## src/rtl/ffo_mask_builder.sv

```systemverilog
// Rebuilds a set-bit mask from a stream of find-first-one (valid, position) beats
// and holds the frame result, population count and error flags under valid/ready.
module ffo_mask_builder #(
  parameter int N  = 32,
  parameter int PW = $clog2(N)
) (
  input  logic          clock,
  input  logic          reset_n,
  input  logic          in_valid,
  output logic          in_ready,
  input  logic          in_v,
  input  logic [0:PW-1] in_p,
  input  logic          in_last,
  output logic          out_valid,
  input  logic          out_ready,
  output logic [0:N-1]  out_mask,
  output logic [PW:0]   out_count,
  output logic          out_dup,
  output logic          out_order_err,
  output logic          out_range_err
);

  typedef enum logic {ST_ACCUM, ST_HOLD} state_t;

  localparam logic [PW:0] N_VAL = (PW+1)'(N);

  state_t        r_state;
  logic [0:N-1]  r_mask;
  logic [PW:0]   r_count;
  logic [0:PW-1] r_last_p;
  logic          r_have_last;
  logic          r_dup;
  logic          r_order_err;
  logic          r_range_err;

  logic          w_accept;
  logic          w_in_range;
  logic          w_pos_ok;
  logic          w_out_of_order;
  logic [0:N-1]  w_hit;
  logic          w_is_dup;
  logic          w_is_new;

  assign w_accept   = in_valid && (r_state == ST_ACCUM);
  // in_v gates everything derived from in_p so an undriven position never leaks into state
  assign w_in_range = in_v && ({1'b0, in_p} < N_VAL);
  assign w_pos_ok   = w_accept && w_in_range;

  genvar gi;
  generate
    for (gi = 0; gi < N; gi++) begin : g_dec
      assign w_hit[gi] = w_in_range && (in_p == PW'(gi));
    end
  endgenerate

  assign w_is_dup       = |(w_hit & r_mask);
  assign w_is_new       = |(w_hit & ~r_mask);
  assign w_out_of_order = r_have_last && (in_p <= r_last_p);

  always_ff @(posedge clock or negedge reset_n) begin
    if (!reset_n) begin
      r_state     <= ST_ACCUM;
      r_mask      <= '0;
      r_count     <= '0;
      r_last_p    <= '0;
      r_have_last <= 1'b0;
      r_dup       <= 1'b0;
      r_order_err <= 1'b0;
      r_range_err <= 1'b0;
    end else begin
      case (r_state)
        ST_ACCUM: begin
          if (w_pos_ok) begin
            if (w_out_of_order) r_order_err <= 1'b1;
            if (w_is_dup) r_dup <= 1'b1;
            if (w_is_new) begin
              r_mask <= r_mask | w_hit;
              if (r_count != N_VAL) r_count <= r_count + (PW+1)'(1);
            end
            r_last_p    <= in_p;
            r_have_last <= 1'b1;
          end
          if (w_accept && in_v && !w_in_range) r_range_err <= 1'b1;
          if (w_accept && in_last) r_state <= ST_HOLD;
        end
        ST_HOLD: begin
          // result is consumed: clear everything so the next frame starts empty
          if (out_ready) begin
            r_state     <= ST_ACCUM;
            r_mask      <= '0;
            r_count     <= '0;
            r_last_p    <= '0;
            r_have_last <= 1'b0;
            r_dup       <= 1'b0;
            r_order_err <= 1'b0;
            r_range_err <= 1'b0;
          end
        end
        default: r_state <= ST_ACCUM;
      endcase
    end
  end

  assign out_valid     = (r_state == ST_HOLD);
  assign in_ready      = !out_valid;
  assign out_mask      = r_mask;
  assign out_count     = r_count;
  assign out_dup       = r_dup;
  assign out_order_err = r_order_err;
  assign out_range_err = r_range_err;

endmodule

```

## config.mk

```make
export PLATFORM = asap7
export DESIGN_NAME = ffo_mask_builder
export DESIGN_NICKNAME = d
export VERILOG_FILES = /design/src/rtl/ffo_mask_builder.sv
export SDC_FILE = /design/constraint.sdc
export NUM_CORES = 1
export LEC_CHECK = 0
export ABC_AREA = 1
export BUFFER_PORTS_ARGS = -buffer_cell BUFx4_ASAP7_75t_R
export CAP_MARGIN = 5
export CORE_MARGIN = 2
export CORE_UTILIZATION = 59
export CORNER = BC
export DETAILED_ROUTE_END_ITERATION = 10
export PLACE_DENSITY = 0.85
export SLEW_MARGIN = 20
export SYNTH_ARGS = -nofsm -noshare
export SYNTH_HDL_FRONTEND = slang
export SYNTH_SLANG_ARGS = --single-unit
```

## constraint.sdc

```tcl
# times in ps, capacitances in fF
create_clock -name clock -period 254 [get_ports clock]
set_input_delay 12.7 -clock clock [delete_from_list [all_inputs] [get_ports clock]]
set_output_delay 12.7 -clock clock [all_outputs]
set_load 10 [all_outputs]
```

==> summary.txt, run 1 <==
Outcome
  – Status: complete, no violations

Floorplanning
  – Die height: between 10 and 15 um
  – Ports: between 50 and 60
  – Initial core utilization: between 60% and 70%
  – Core Footprint: 90.3 sq um
  – Chip Width: roughly 14 um
  – # rows: 35
  – Die ar.: between 150 and 200 sq um

Worst setup path
  – CP Class: reg -> reg
  – Family with the most delay on the worst path: flip-flops
  – Crit path max-delay cell type: DFFASRHQNx1
  – CP Cell Sequence: INVx4 > AOI21x1 > NAND3x1 > NOR3x1 > AOI21x1 > BUFx6f > NOR2x1 > AOI21x1
  – Worst setup EP type: flip-flop
  – CP most frequent cell: AOI21x1
  – CP max FO: 15
  – Delay of the slowest cell on the worst path: ~70 ps
  – Crit path launch type: flip-flop
  – R2R setup slack: around 25 ps
  – Critical Path RT: 283 ps
  – Buf+Inv Stages, Crit Path: 2
  – Arrival @ worst endpoint: roughly 260 ps

Detailed routing
  – Vias per cell: a little under 7
  – DR WL/cell: a little under 2 um
  – Antenna-violating nets left: 0
  – DR DRC count: 0
  – Drt total wl: roughly 1200 um
  – DR vias: between 3000 and 4000
  – Initial drt markers: 91
  – Pre-antenna DRT Iters: 4

Placement
  – Placer Congestion: ~0.57
  – Buffers on Ports: 53
  – Dpl ws: around 15 ps
  – DP Wirelength: 914 um

Final layout
  – Final net count: about 530
  – Number of fill cells: between 400 and 500
  – Fraction of layout cells with a size suffix above 1: 30.0%
  – Area grow syn2layout: 18.8%
  – Register area: ~18 sq um
  – Final core area utilization: 72.3%
  – Antenna cell count: 0
  – Area of the multi-input gates: just over 30 sq um

Logic synthesis
  – Synth top cells by count: INVx1 (59), DFFASRHQNx1 (48), NAND2x1 (48), AOI21x1 (36), NOR2x1 (35)
  – Post-synth top area share: about 33%
  – Main flop type after synthesis: DFFASRHQNx1
  – Adder-cell share of the synthesized area: less than 1%
  – Synth area leaders: DFFASRHQNx1 (33%), NAND2x2 (8.8%), AOI21x1 (7.6%)
  – Ys Warns: 1
  – Compound-Gate Fraction of Synth Area: around 17%
  – Xor/xnor share of the synthesized area: 0%
  – Async set or reset register ratio after synthesis: 100%
  – Simple-Gate Fraction of Synth Area: between 30% and 40%
  – Post-Synthesis Mean Instance Area: about 0.14 sq um
  – Leading area contributor after synthesis: DFFASRHQNx1
  – Top-count cell post-synth: INVx1
  – Post-Synthesis Cells: around 400
  – Sequential share of the synthesized area: roughly a third
  – Main combinational cell family by area after synthesis: simple AND/OR/NAND/NOR gates
  – Synth cell types: 31
  – Yosys reg bits: 48
  – Synth Cell Area: 54.9 sq um

STA
  – Slew headroom: 46.9%
  – Hold WS: 6.78 ps
  – Final Worst Setup Slack: approximately 25 ps
  – Final hold violations: 0
  – Pins over their slew limit: 0
  – Post-Route Skew: 4.60 ps
  – RSZ-0062 raised after global routing: no
  – Achievable Freq: approximately 4.4 GHz
  – Worst-Margin Slew: about 170 ps
  – Min Clock Period, post-route: 229 ps
  – Final setup violation count: 0
  – Setup TNS: 0 ps
  – Fin crit share: 90.0%

Power and ir drop
  – Total power: between 0.7 and 0.8 mW
  – Leak: ~37 nW
  – Power per cell area: between 10000 and 15000 nW/um^2
  – Max VDD drop: about 4800 uV

Clock network
  – CTS Sinks: 48
  – Maximum root-to-sink buffer count: 2
  – Post-CTS Resized: 0
  – Worst-Skew Late Latency: approximately 42 ps
  – Clock root buffer: BUFx2
  – H-tree depth: 2
  – CTS buffer count: 5
  – Worst-path clk slew: approximately 31 ps
  – CTS tree: done

Global route
  – Largest net degree at the start of global routing: between 40 and 50
  – Global-route wire length before repair: between 1500 and 2000 um
  – Total global-route track usage: about 7.8%
  – Vias in the first global route: about 3700
  – Gr ovfl total: 0

Min path
  – Hold crit path type: in -> reg

Job
  – Maxcap violations: 0
registers in the layout (all words and copies together) (netlist names):
name and flops:
out_valid 1, out_order_err 1, out_dup 1, out_mask 32
r_have_last 1, out_range_err 1, out_count 6, r_last_p 5
cells in the final DEF (no fill, tap or decap), types with 6 or more instances in the layout:
cell type and instances:
INVx1 58, NAND2x1 48, OAI21x1 8, NOR2x2 9
AND3x1 23, BUFx3 14, AO21x1 10, BUFx2 17
AND2x2 8, AOI21x1 36, NAND2x2 33, NOR2x1 34
DFFASRHQNx1 48, AOI22x1 16, AND3x2 6, TIEHIx1 48
NAND3x1 21, BUFx4 53
final cells by class:
type / count / area share, %
Multi-Input combinational cell: 272 / 47.5
Sequential cell: 48 / 27.9
Timing Repair Buffer: 82 / 12.4
Inverter: 65 / 4.80
Tie cell: 48 / 3.22
Tap cell: 70 / 3.13
Clock buffer: 8 / 1.05
stage by stage:
step                      cell area (sq um)  std cells
after floorplan                        57.1        450
after global placement                 63.9        575
after detailed placement               63.9        575
after CTS                              65.1        591
after global routing                   65.3        593
final                                  65.3        593
logic make-up (layout without fill, tap and decap cells):
logic type | Yosys count | count (layout)
compound gates | 78 | 78
buf+inv | 82 | 155
fa+ha+maj | 1 | 1
flops | 48 | 48
simple gates | 193 | 193
other cells | 1 | 48
layer usage:
layer  vias to the layer above  global-route usage [%]  wire (um)
M1                        1481                       -          -
M2                        2200                    16.9        390
M3                         263                    16.4        594
M4                          50                    2.34        129
M5                           0                    2.00         48
M6                           0                       0          0
M7                           -                       0          0
power by group:
group / leakage (nW) / switching, mW / internal (mW)
clock: 0.457 / 0.0899 / 0.0545
sequential: 4.90 / 0.0267 / 0.213
combinational: 31.5 / 0.275 / 0.124
worst paths after layout:
check | from | to | depth (start not counted)
worst min register to register | out_mask[23]$_DFFE_PN0P_ | out_mask[23]$_DFFE_PN0P_ | 1
max in group asynchronous | reset_n | out_mask[2]$_DFFE_PN0P_ | 3
worst min-delay path | in_p[2] | r_last_p[2]$_DFFE_PN0P_ | 3
worst max register to register | out_valid$_DFF_PN0_ | out_count[5]$_DFFE_PN0P_ | 8
min in group asynchronous | reset_n | r_last_p[2]$_DFFE_PN0P_ | 3
worst max-delay path | out_valid$_DFF_PN0_ | out_count[5]$_DFFE_PN0P_ | 8
repair_timing:
item,in CTS,in global routing
hold buffers,8,2
setup buffers,0,0
endpoints found under the hold margin,55,2
tightest hold or removal path, cell delays in order:
cell	delay (ps)
BUFx2	11
BUFx4	23
AO22x1	18
No activity file was read; power rests on OpenSTA's default activity.
==> run 2, diff against run 1 <==
--- a/config.mk
+++ b/config.mk
@@ -13,6 +13,7 @@
 export CORNER = BC
 export DETAILED_ROUTE_END_ITERATION = 10
 export PLACE_DENSITY = 0.85
+export REMOVE_ABC_BUFFERS = 1
 export SLEW_MARGIN = 20
 export SYNTH_ARGS = -nofsm -noshare
 export SYNTH_HDL_FRONTEND = slang
==> run 2 against run 1 <==
  * Final cell count fell by 1.0%
  * Flip-flop and latch count did not move
  * Global-route usage barely moved
  * Combinational power barely moved
  * Via count fell by 2.9%
  * Critical path type unchanged
  * Count of clock-buffer cells in the layout fell by 1
  * Hold slack got worse by 6.0 ps
  * Power rose by 1.0%
==> summary.txt, run 2 (same netlist as run 1, synthesis figures left out) <==
STA
  – Final hold violations: 0 (unchanged)
  – Worst-Margin Slew: 156 ps (-14.1 ps)
  – Slew headroom: 51.3% (+4.4 points)
  – Fin crit share: 86.0% (-4.0 points)
  – Final Worst Setup Slack: 35.6 ps (+10.1 ps)
  – Final setup violation count: 0 (unchanged)
  – RSZ-0062 raised after global routing: no
  – Achievable Freq: 4.58 GHz (+4.6%)
  – Post-Route Skew: 5.22 ps (+0.627 ps)
  – Hold WS: 0.783 ps (-5.99 ps)
  – Pins over their slew limit: 0 (unchanged)
  – Min Clock Period, post-route: 218 ps (-10.1 ps)

Detailed routing
  – Vias per cell: 6.61 (-1.9%)
  – DR DRC count: 0 (unchanged)
  – DR WL/cell: 1.97 um (+0.41%)
  – Pre-antenna DRT Iters: 4 (unchanged)
  – Drt total wl: 1160 um (-0.60%)
  – DR vias: 3878 (-2.9%)
  – Initial drt markers: 109 (+20%)
  – Antenna-violating nets left: 0 (unchanged)

Floorplanning
  – Chip Width: 13.6 um (unchanged)
  – Ports: 54 (unchanged)
  – # rows: 35 (unchanged)
  – Core Footprint: 90.3 sq um (unchanged)
  – Initial core utilization: 60.8% (unchanged)
  – Die ar.: 186 sq um (unchanged)
  – Die height: 13.6 um (unchanged)

Power and ir drop
  – Power per cell area: 12200 nW/um^2 (+2.1%)
  – Max VDD drop: 3460 uV (-27%)
  – Total power: 0.791 mW (+1.0%)
  – Leak: 36.1 nW (-2.1%)

Placement
  – Dpl ws: 16.1 ps (+1.54 ps)
  – Buffers on Ports: 53 (unchanged)
  – DP Wirelength: 931 um (+1.8%)
  – Placer Congestion: 0.591 (+2.8%)
  – Cells after DPL: 570 (-0.87%)

Clock network
  – Maximum root-to-sink buffer count: 2 (unchanged)
  – CTS Sinks: 48 (unchanged)
  – CTS buffer count: 5 (unchanged)
  – CTS tree: done
  – Worst-Skew Late Latency: 43 ps (about the same)
  – Post-CTS Resized: 0 (unchanged)
  – Clock root buffer: BUFx2
  – H-tree depth: 2 (unchanged)
  – Worst-path clk slew: 33 ps (+2 ps)

Worst setup path
  – Worst setup EP type: flip-flop
  – RR Startpoint: out_mask[23]$_DFFE_PN0P_
  – CP Class: reg -> reg
  – CP max FO: 13 (-2)
  – Crit path max-delay cell type: DFFASRHQNx1
  – Length in cells of the worst reg-to-reg path: 9 (+1)
  – Arrival @ worst endpoint: 246 ps (-11 ps)
  – Delay of the slowest cell on the worst path: 50 ps (-21 ps)
  – CP Cell Sequence: INVx1 > NOR3x1 > NOR2x1 > NAND3x1 > NOR3x1 > AOI21x1 > BUFx6f > NAND2x1 > OAI21x1
  – RR Endpoint: out_count[4]$_DFFE_PN0P_
  – Crit path launch type: flip-flop
  – CP most frequent cell: NOR3x1
  – R2R setup slack: 36 ps (+10 ps)
  – Critical Path RT: 282 ps (about the same)

Global route
  – Global-route wire length before repair: 1860 um (-1.4%)
  – Vias in the first global route: 3659 (-0.81%)
  – Gr ovfl total: 0 (unchanged)
  – Total global-route track usage: 7.77% (about the same)
  – Largest net degree at the start of global routing: 49 (unchanged)

Min path
  – WHS Endpoint: r_last_p[0]$_DFFE_PN0P_
  – Hold crit path type: in -> reg
  – Hold depth: 3 (unchanged)
  – Worst hold start: in_p[0]

Final layout
  – Area grow syn2layout: 17.6%
  – Most frequent cells in the layout: INVx1 (59), BUFx4 (53), NAND2x1 (48), DFFASRHQNx1 (48), TIEHIx1 (48)
  – Commonest non-fill, non-tap cell in the layout: INVx1
  – Final net count: 527 (-1.1%)
  – Antenna cell count: 0 (unchanged)
  – Fraction of layout cells with a size suffix above 1: 28.8% (-1.2 points)
  – Cell Count, Final, Fillers Out: 587 (-1.0%)
  – Number of fill cells: 479 (+1.7%)
  – Largest register FFs: 32 (unchanged)

Outcome
  – Status: complete, no violations

Job
  – Maxcap violations: 0 (unchanged)
run 2: cell count changes in the layout (fill, tap and decap cells not counted), sizes merged:
cell  previous run  this run
INV             65        66
BUF             90        83
run 2: critical path, delay by kind of cell, from the launching register on:
kind,cells,cell delay (ps)
AOI/OAI and AO/OA,2,30
buffers and inverters,2,43
and+or+nand+nor,5,74
DFF,1,50
run 2: through the flow:
step	area, sq um	util [%]	TNS (ps)
CTS	64.6	71.5	0
floorplan	54.4	-	-10505
global route	64.6	71.5	0
detailed placement	63.2	70.0	0
finish	64.6	71.5	0
global placement	63.2	70.0	0
run 2: layout make-up:
| class | instances | area (sq um) | area share (%) |
|---|---|---|---|
| flip-flops and latches | 48 | 18.2 | 28.2 |
| multi-input cells | 272 | 31.0 | 47.9 |
| clock inverters | 1 | 0.0729 | 0.113 |
| inverters | 65 | 3.09 | 4.78 |
| clock buffers | 7 | 0.671 | 1.04 |
| repair buffers | 76 | 7.46 | 11.6 |
| well taps | 70 | 2.04 | 3.16 |
| tie cells | 48 | 2.10 | 3.25 |
run 2: worst max-delay path by stage:
stage,from,to,slack [ps],cells after the start
2_1_floorplan,out_valid$_DFF_PN0_,out_count[5]$_DFFE_PN0P_,-291,6
3_3_place_gp,in_v,out_count[4]$_DFFE_PN0P_,19,13
3_5_place_dp,in_p[3],out_count[2]$_DFFE_PN0P_,16,13
4_1_cts,out_mask[23]$_DFFE_PN0P_,out_count[2]$_DFFE_PN0P_,40,9
5_1_grt,out_mask[23]$_DFFE_PN0P_,out_count[2]$_DFFE_PN0P_,30,9
6_report,out_mask[23]$_DFFE_PN0P_,out_count[4]$_DFFE_PN0P_,36,9
run 2: timing repair:
item                      in CTS  in global routing
hold buffers                   9                  0
hold endpoints to repair      55                  0
setup buffers                  0                  0
run 2: metal layers:
layer,GRT usage [%],up-vias,wire (um)
M1,-,1469,-
M2,16.8,2112,388
M3,16.4,248,590
M4,2.42,49,132
M5,2.00,0,44
M6,0,0,0
M7,0,-,0
run 2: where the power goes:
part / total, mW / internal [mW] / leakage [nW] / switching [mW]
Combinational: 0.401 / 0.124 / 30.6 / 0.277
Sequential: 0.235 / 0.213 / 4.90 / 0.0221
Clock: 0.155 / 0.0610 / 0.538 / 0.0942
==> run 3, diff against run 2 <==
--- a/config.mk
+++ b/config.mk
@@ -5,11 +5,10 @@
 export SDC_FILE = /design/constraint.sdc
 export NUM_CORES = 1
 export LEC_CHECK = 0
-export ABC_AREA = 1
-export BUFFER_PORTS_ARGS = -buffer_cell BUFx4_ASAP7_75t_R
+export BUFFER_PORTS_ARGS = -buffer_cell BUFx2_ASAP7_75t_R
 export CAP_MARGIN = 5
 export CORE_MARGIN = 2
-export CORE_UTILIZATION = 59
+export CORE_UTILIZATION = 58
 export CORNER = BC
 export DETAILED_ROUTE_END_ITERATION = 10
 export PLACE_DENSITY = 0.85
==> run 3 against run 2 <==
  * Critical path depth unchanged
  * Final cell count decreased by 13%
  * Hold slack improved by 0.72 ps
  * Highest routed layer unchanged
  * Largest power group unchanged
  * Critical path type unchanged
==> summary.txt, run 3 <==
Detailed routing
  – Top Layer Used: M5
  – Initial drt markers: 118 (+8.3%)
  – M4 wire len: 158 um (+20%)
  – M3 routed WL: 558 um (-5.4%)
  – Pre-antenna DRT Iters: 5 (+1)
  – DR vias: 3904 (+0.67%)
  – Vias per cell: 7.69 (+16%)
  – DR DRC count: 0 (unchanged)
  – DR WL/cell: 2.19 um (+11%)
  – Routed length on M2: 367 um (-5.4%)
  – Antenna-violating nets left: 0 (unchanged)
  – Drt total wl: 1110 um (-3.6%)

Logic synthesis
  – Post-Synthesis Mean Instance Area: 0.136 sq um (about the same)
  – Yosys reg bits: 48 (unchanged)
  – Main flop type after synthesis: DFFASRHQNx1
  – Top-count cell post-synth: INVx1
  – Leading area contributor after synthesis: DFFASRHQNx1
  – Synth area leaders: DFFASRHQNx1 (40%), AOI21x1 (8.8%), OR4x1 (7.9%)
  – Synth Cell Area: 45.1 sq um (-18%)
  – Post-synth top area share: 40.4% (+7.2 points)
  – Synth top cells by count: INVx1 (50), DFFASRHQNx1 (48), OR4x1 (35), AOI21x1 (34), OR3x1 (24)
  – Async set or reset register ratio after synthesis: 100% (unchanged)
  – Sequential share of the synthesized area: 40.4% (+7.2 points)
  – Ys Warns: 1 (unchanged)
  – Post-Synthesis Cells: 331 (-18%)
  – Synth cell types: 38 (+23%)

Floorplanning
  – # rows: 32 (-8.6%)
  – Core Footprint: 75.6 sq um (-16%)
  – Die ar.: 164 sq um (-12%)
  – Initial core utilization: 59.6% (-1.2 points)
  – Ports: 54 (unchanged)
  – Chip Width: 12.8 um (-6.1%)
  – Die height: 12.8 um (-6.1%)

Placement
  – DP Wirelength: 834 um (-10%)
  – Buffers on Ports: 53 (unchanged)
  – Placer Congestion: 0.582 (-1.4%)

Clock network
  – Post-CTS Resized: 0 (unchanged)
  – CTS buffer count: 5 (unchanged)
  – Worst-Skew Late Latency: 42 ps (about the same)
  – CTS Sinks: 48 (unchanged)
  – CTS tree: done
  – Post-CTS setup buffers: 0 (unchanged)
  – CTS Hold Buffers Added: 10 (+1)
  – Maximum root-to-sink buffer count: 2 (unchanged)
  – Worst-path clk slew: 32 ps (about the same)
  – H-tree depth: 2 (unchanged)
  – Clock root buffer: BUFx2

Power and ir drop
  – Power per cell area: 12800 nW/um^2 (+4.4%)
  – Max VDD drop: 3530 uV (+2.0%)
  – Leak: 27.1 nW (-25%)

Final layout
  – Number of fill cells: 446 (-6.9%)
  – Antenna cell count: 0 (unchanged)
  – Fraction of layout cells with a size suffix above 1: 30.6% (+1.8 points)
  – Commonest non-fill, non-tap cell in the layout: BUFx2
  – Final net count: 454 (-14%)
  – Largest register FFs: 32 (unchanged)
  – Most frequent cells in the layout: BUFx2 (70), INVx1 (50), DFFASRHQNx1 (48), TIEHIx1 (48), OR4x1 (35)
  – Register area: 18.2 sq um (unchanged)
  – Area grow syn2layout: 19.4%
  – Area of the multi-input gates: 22.8 sq um (-26%)
  – Final core area utilization: 71.2% (-0.31 points)

Global route
  – Gr ovfl total: 0 (unchanged)
  – Global-route wire length before repair: 1790 um (-3.4%)
  – Largest net degree at the start of global routing: 49 (unchanged)
  – Vias in the first global route: 3471 (-5.1%)
  – Total global-route track usage: 8.13% (+0.36 points)

Worst setup path
  – CP most frequent cell: OR4x1
  – Buf+Inv Stages, Crit Path: 1 (-1)
  – Family with the most delay on the worst path: simple AND/OR/NAND/NOR gates
  – Crit path launch type: flip-flop
  – CP Class: reg -> reg
  – Arrival @ worst endpoint: 280 ps (+34 ps)
  – Crit path max-delay cell type: DFFASRHQNx1
  – Delay of the slowest cell on the worst path: 47 ps (-3 ps)
  – R2R setup slack: 10 ps (-26 ps)
  – CP Cell Sequence: AND2x2 > AO21x1 > AO33x2 > OR3x1 > OR4x1 > NOR3x1 > BUFx3 > OR4x1 > AOI21x1
  – Critical Path RT: 290 ps (+9 ps)
  – CP max FO: 31 (+18)
  – Worst setup EP type: flip-flop

Min path
  – Hold crit path type: in -> reg

STA
  – Min Clock Period, post-route: 244 ps (+25.6 ps)
  – Post-Route Skew: 4.56 ps (-0.661 ps)
  – Fin crit share: 96.1% (+10 points)
  – Pins over their slew limit: 0 (unchanged)
  – Worst-Margin Slew: 157 ps (+1.29 ps)
  – Achievable Freq: 4.10 GHz (-10%)
  – Final setup violation count: 0 (unchanged)
  – RSZ-0062 raised after global routing: no
  – Slew headroom: 50.9% (-0.40 points)
  – Final hold violations: 0 (unchanged)
  – Setup TNS: 0 ps (unchanged)

Outcome
  – Status: complete, no violations

Job
  – Maxcap violations: 0 (unchanged)
-- run 3: path summary, 6_finish.rpt --
| kind | from | end | depth (start not counted) |
|---|---|---|---|
| worst max register to register | out_mask[26]$_DFFE_PN0P_ | out_mask[18]$_DFFE_PN0P_ | 9 |
| worst min register to register | r_have_last$_DFFE_PN0P_ | r_have_last$_DFFE_PN0P_ | 1 |
| max in group asynchronous | reset_n | out_mask[26]$_DFFE_PN0P_ | 2 |
| worst max-delay path | out_mask[26]$_DFFE_PN0P_ | out_mask[18]$_DFFE_PN0P_ | 9 |
| worst min-delay path | in_p[2] | r_last_p[2]$_DFFE_PN0P_ | 4 |
| min in group asynchronous | reset_n | out_range_err$_DFFE_PN0P_ | 2 |
-- run 3: where the power goes --
group | internal [mW] | switching [mW] | total [mW]
sequential | 0.207 | 0.0244 | 0.232
combinational | 0.0951 | 0.217 | 0.312
clock | 0.0545 | 0.0899 | 0.144
-- run 3: tightest hold or removal path: stages --
cell and delay [ps]:
BUFx2 10, BUFx2 17, INVx2 11, OAI21x1 7
-- run 3: routing by layer --
metal | vias up | track usage, %
M7 | - | 0
M6 | 0 | 0
M5 | 0 | 1.76
M4 | 53 | 2.71
M3 | 372 | 16.5
M2 | 2095 | 18.5
M1 | 1384 | -
-- run 3: final cells by class --
class                           count  area share [%]
Clock buffer                        8            1.27
Inverter                           52            4.28
Multi-Input combinational cell    212            42.4
Sequential cell                    48            33.8
Tap cell                           64            3.47
Tie cell                           48            3.90
Timing Repair Buffer               76            10.9
-- run 3: per-stage QoR --
stage	hold WS [ps]	instances	power, mW	cell area [sq um]	worst slack (ps)
global route	1.26	508	0.709	53.8	8.27
CTS	1.76	508	0.687	53.8	17.2
global placement	28.7	490	0.539	52.4	7.22
floorplan	-4.20	360	0.467	45.4	-167
detailed placement	29.4	490	0.542	52.4	6.75
finish	1.50	508	0.688	53.8	10.0
-- run 3: cells by family (layout without fill, tap and decap cells) --
family | Yosys count | in the layout | share of synthesized area (%)
buffers and inverters | 70 | 136 | 8.89
AND/OR/NAND/NOR | 122 | 122 | 26.0
flip-flops | 48 | 48 | 40.4
other | 1 | 48 | 0.0970
adder cells (fa/ha/maj) | 4 | 4 | 1.16
AO/OA/AOI/OAI | 86 | 86 | 23.5
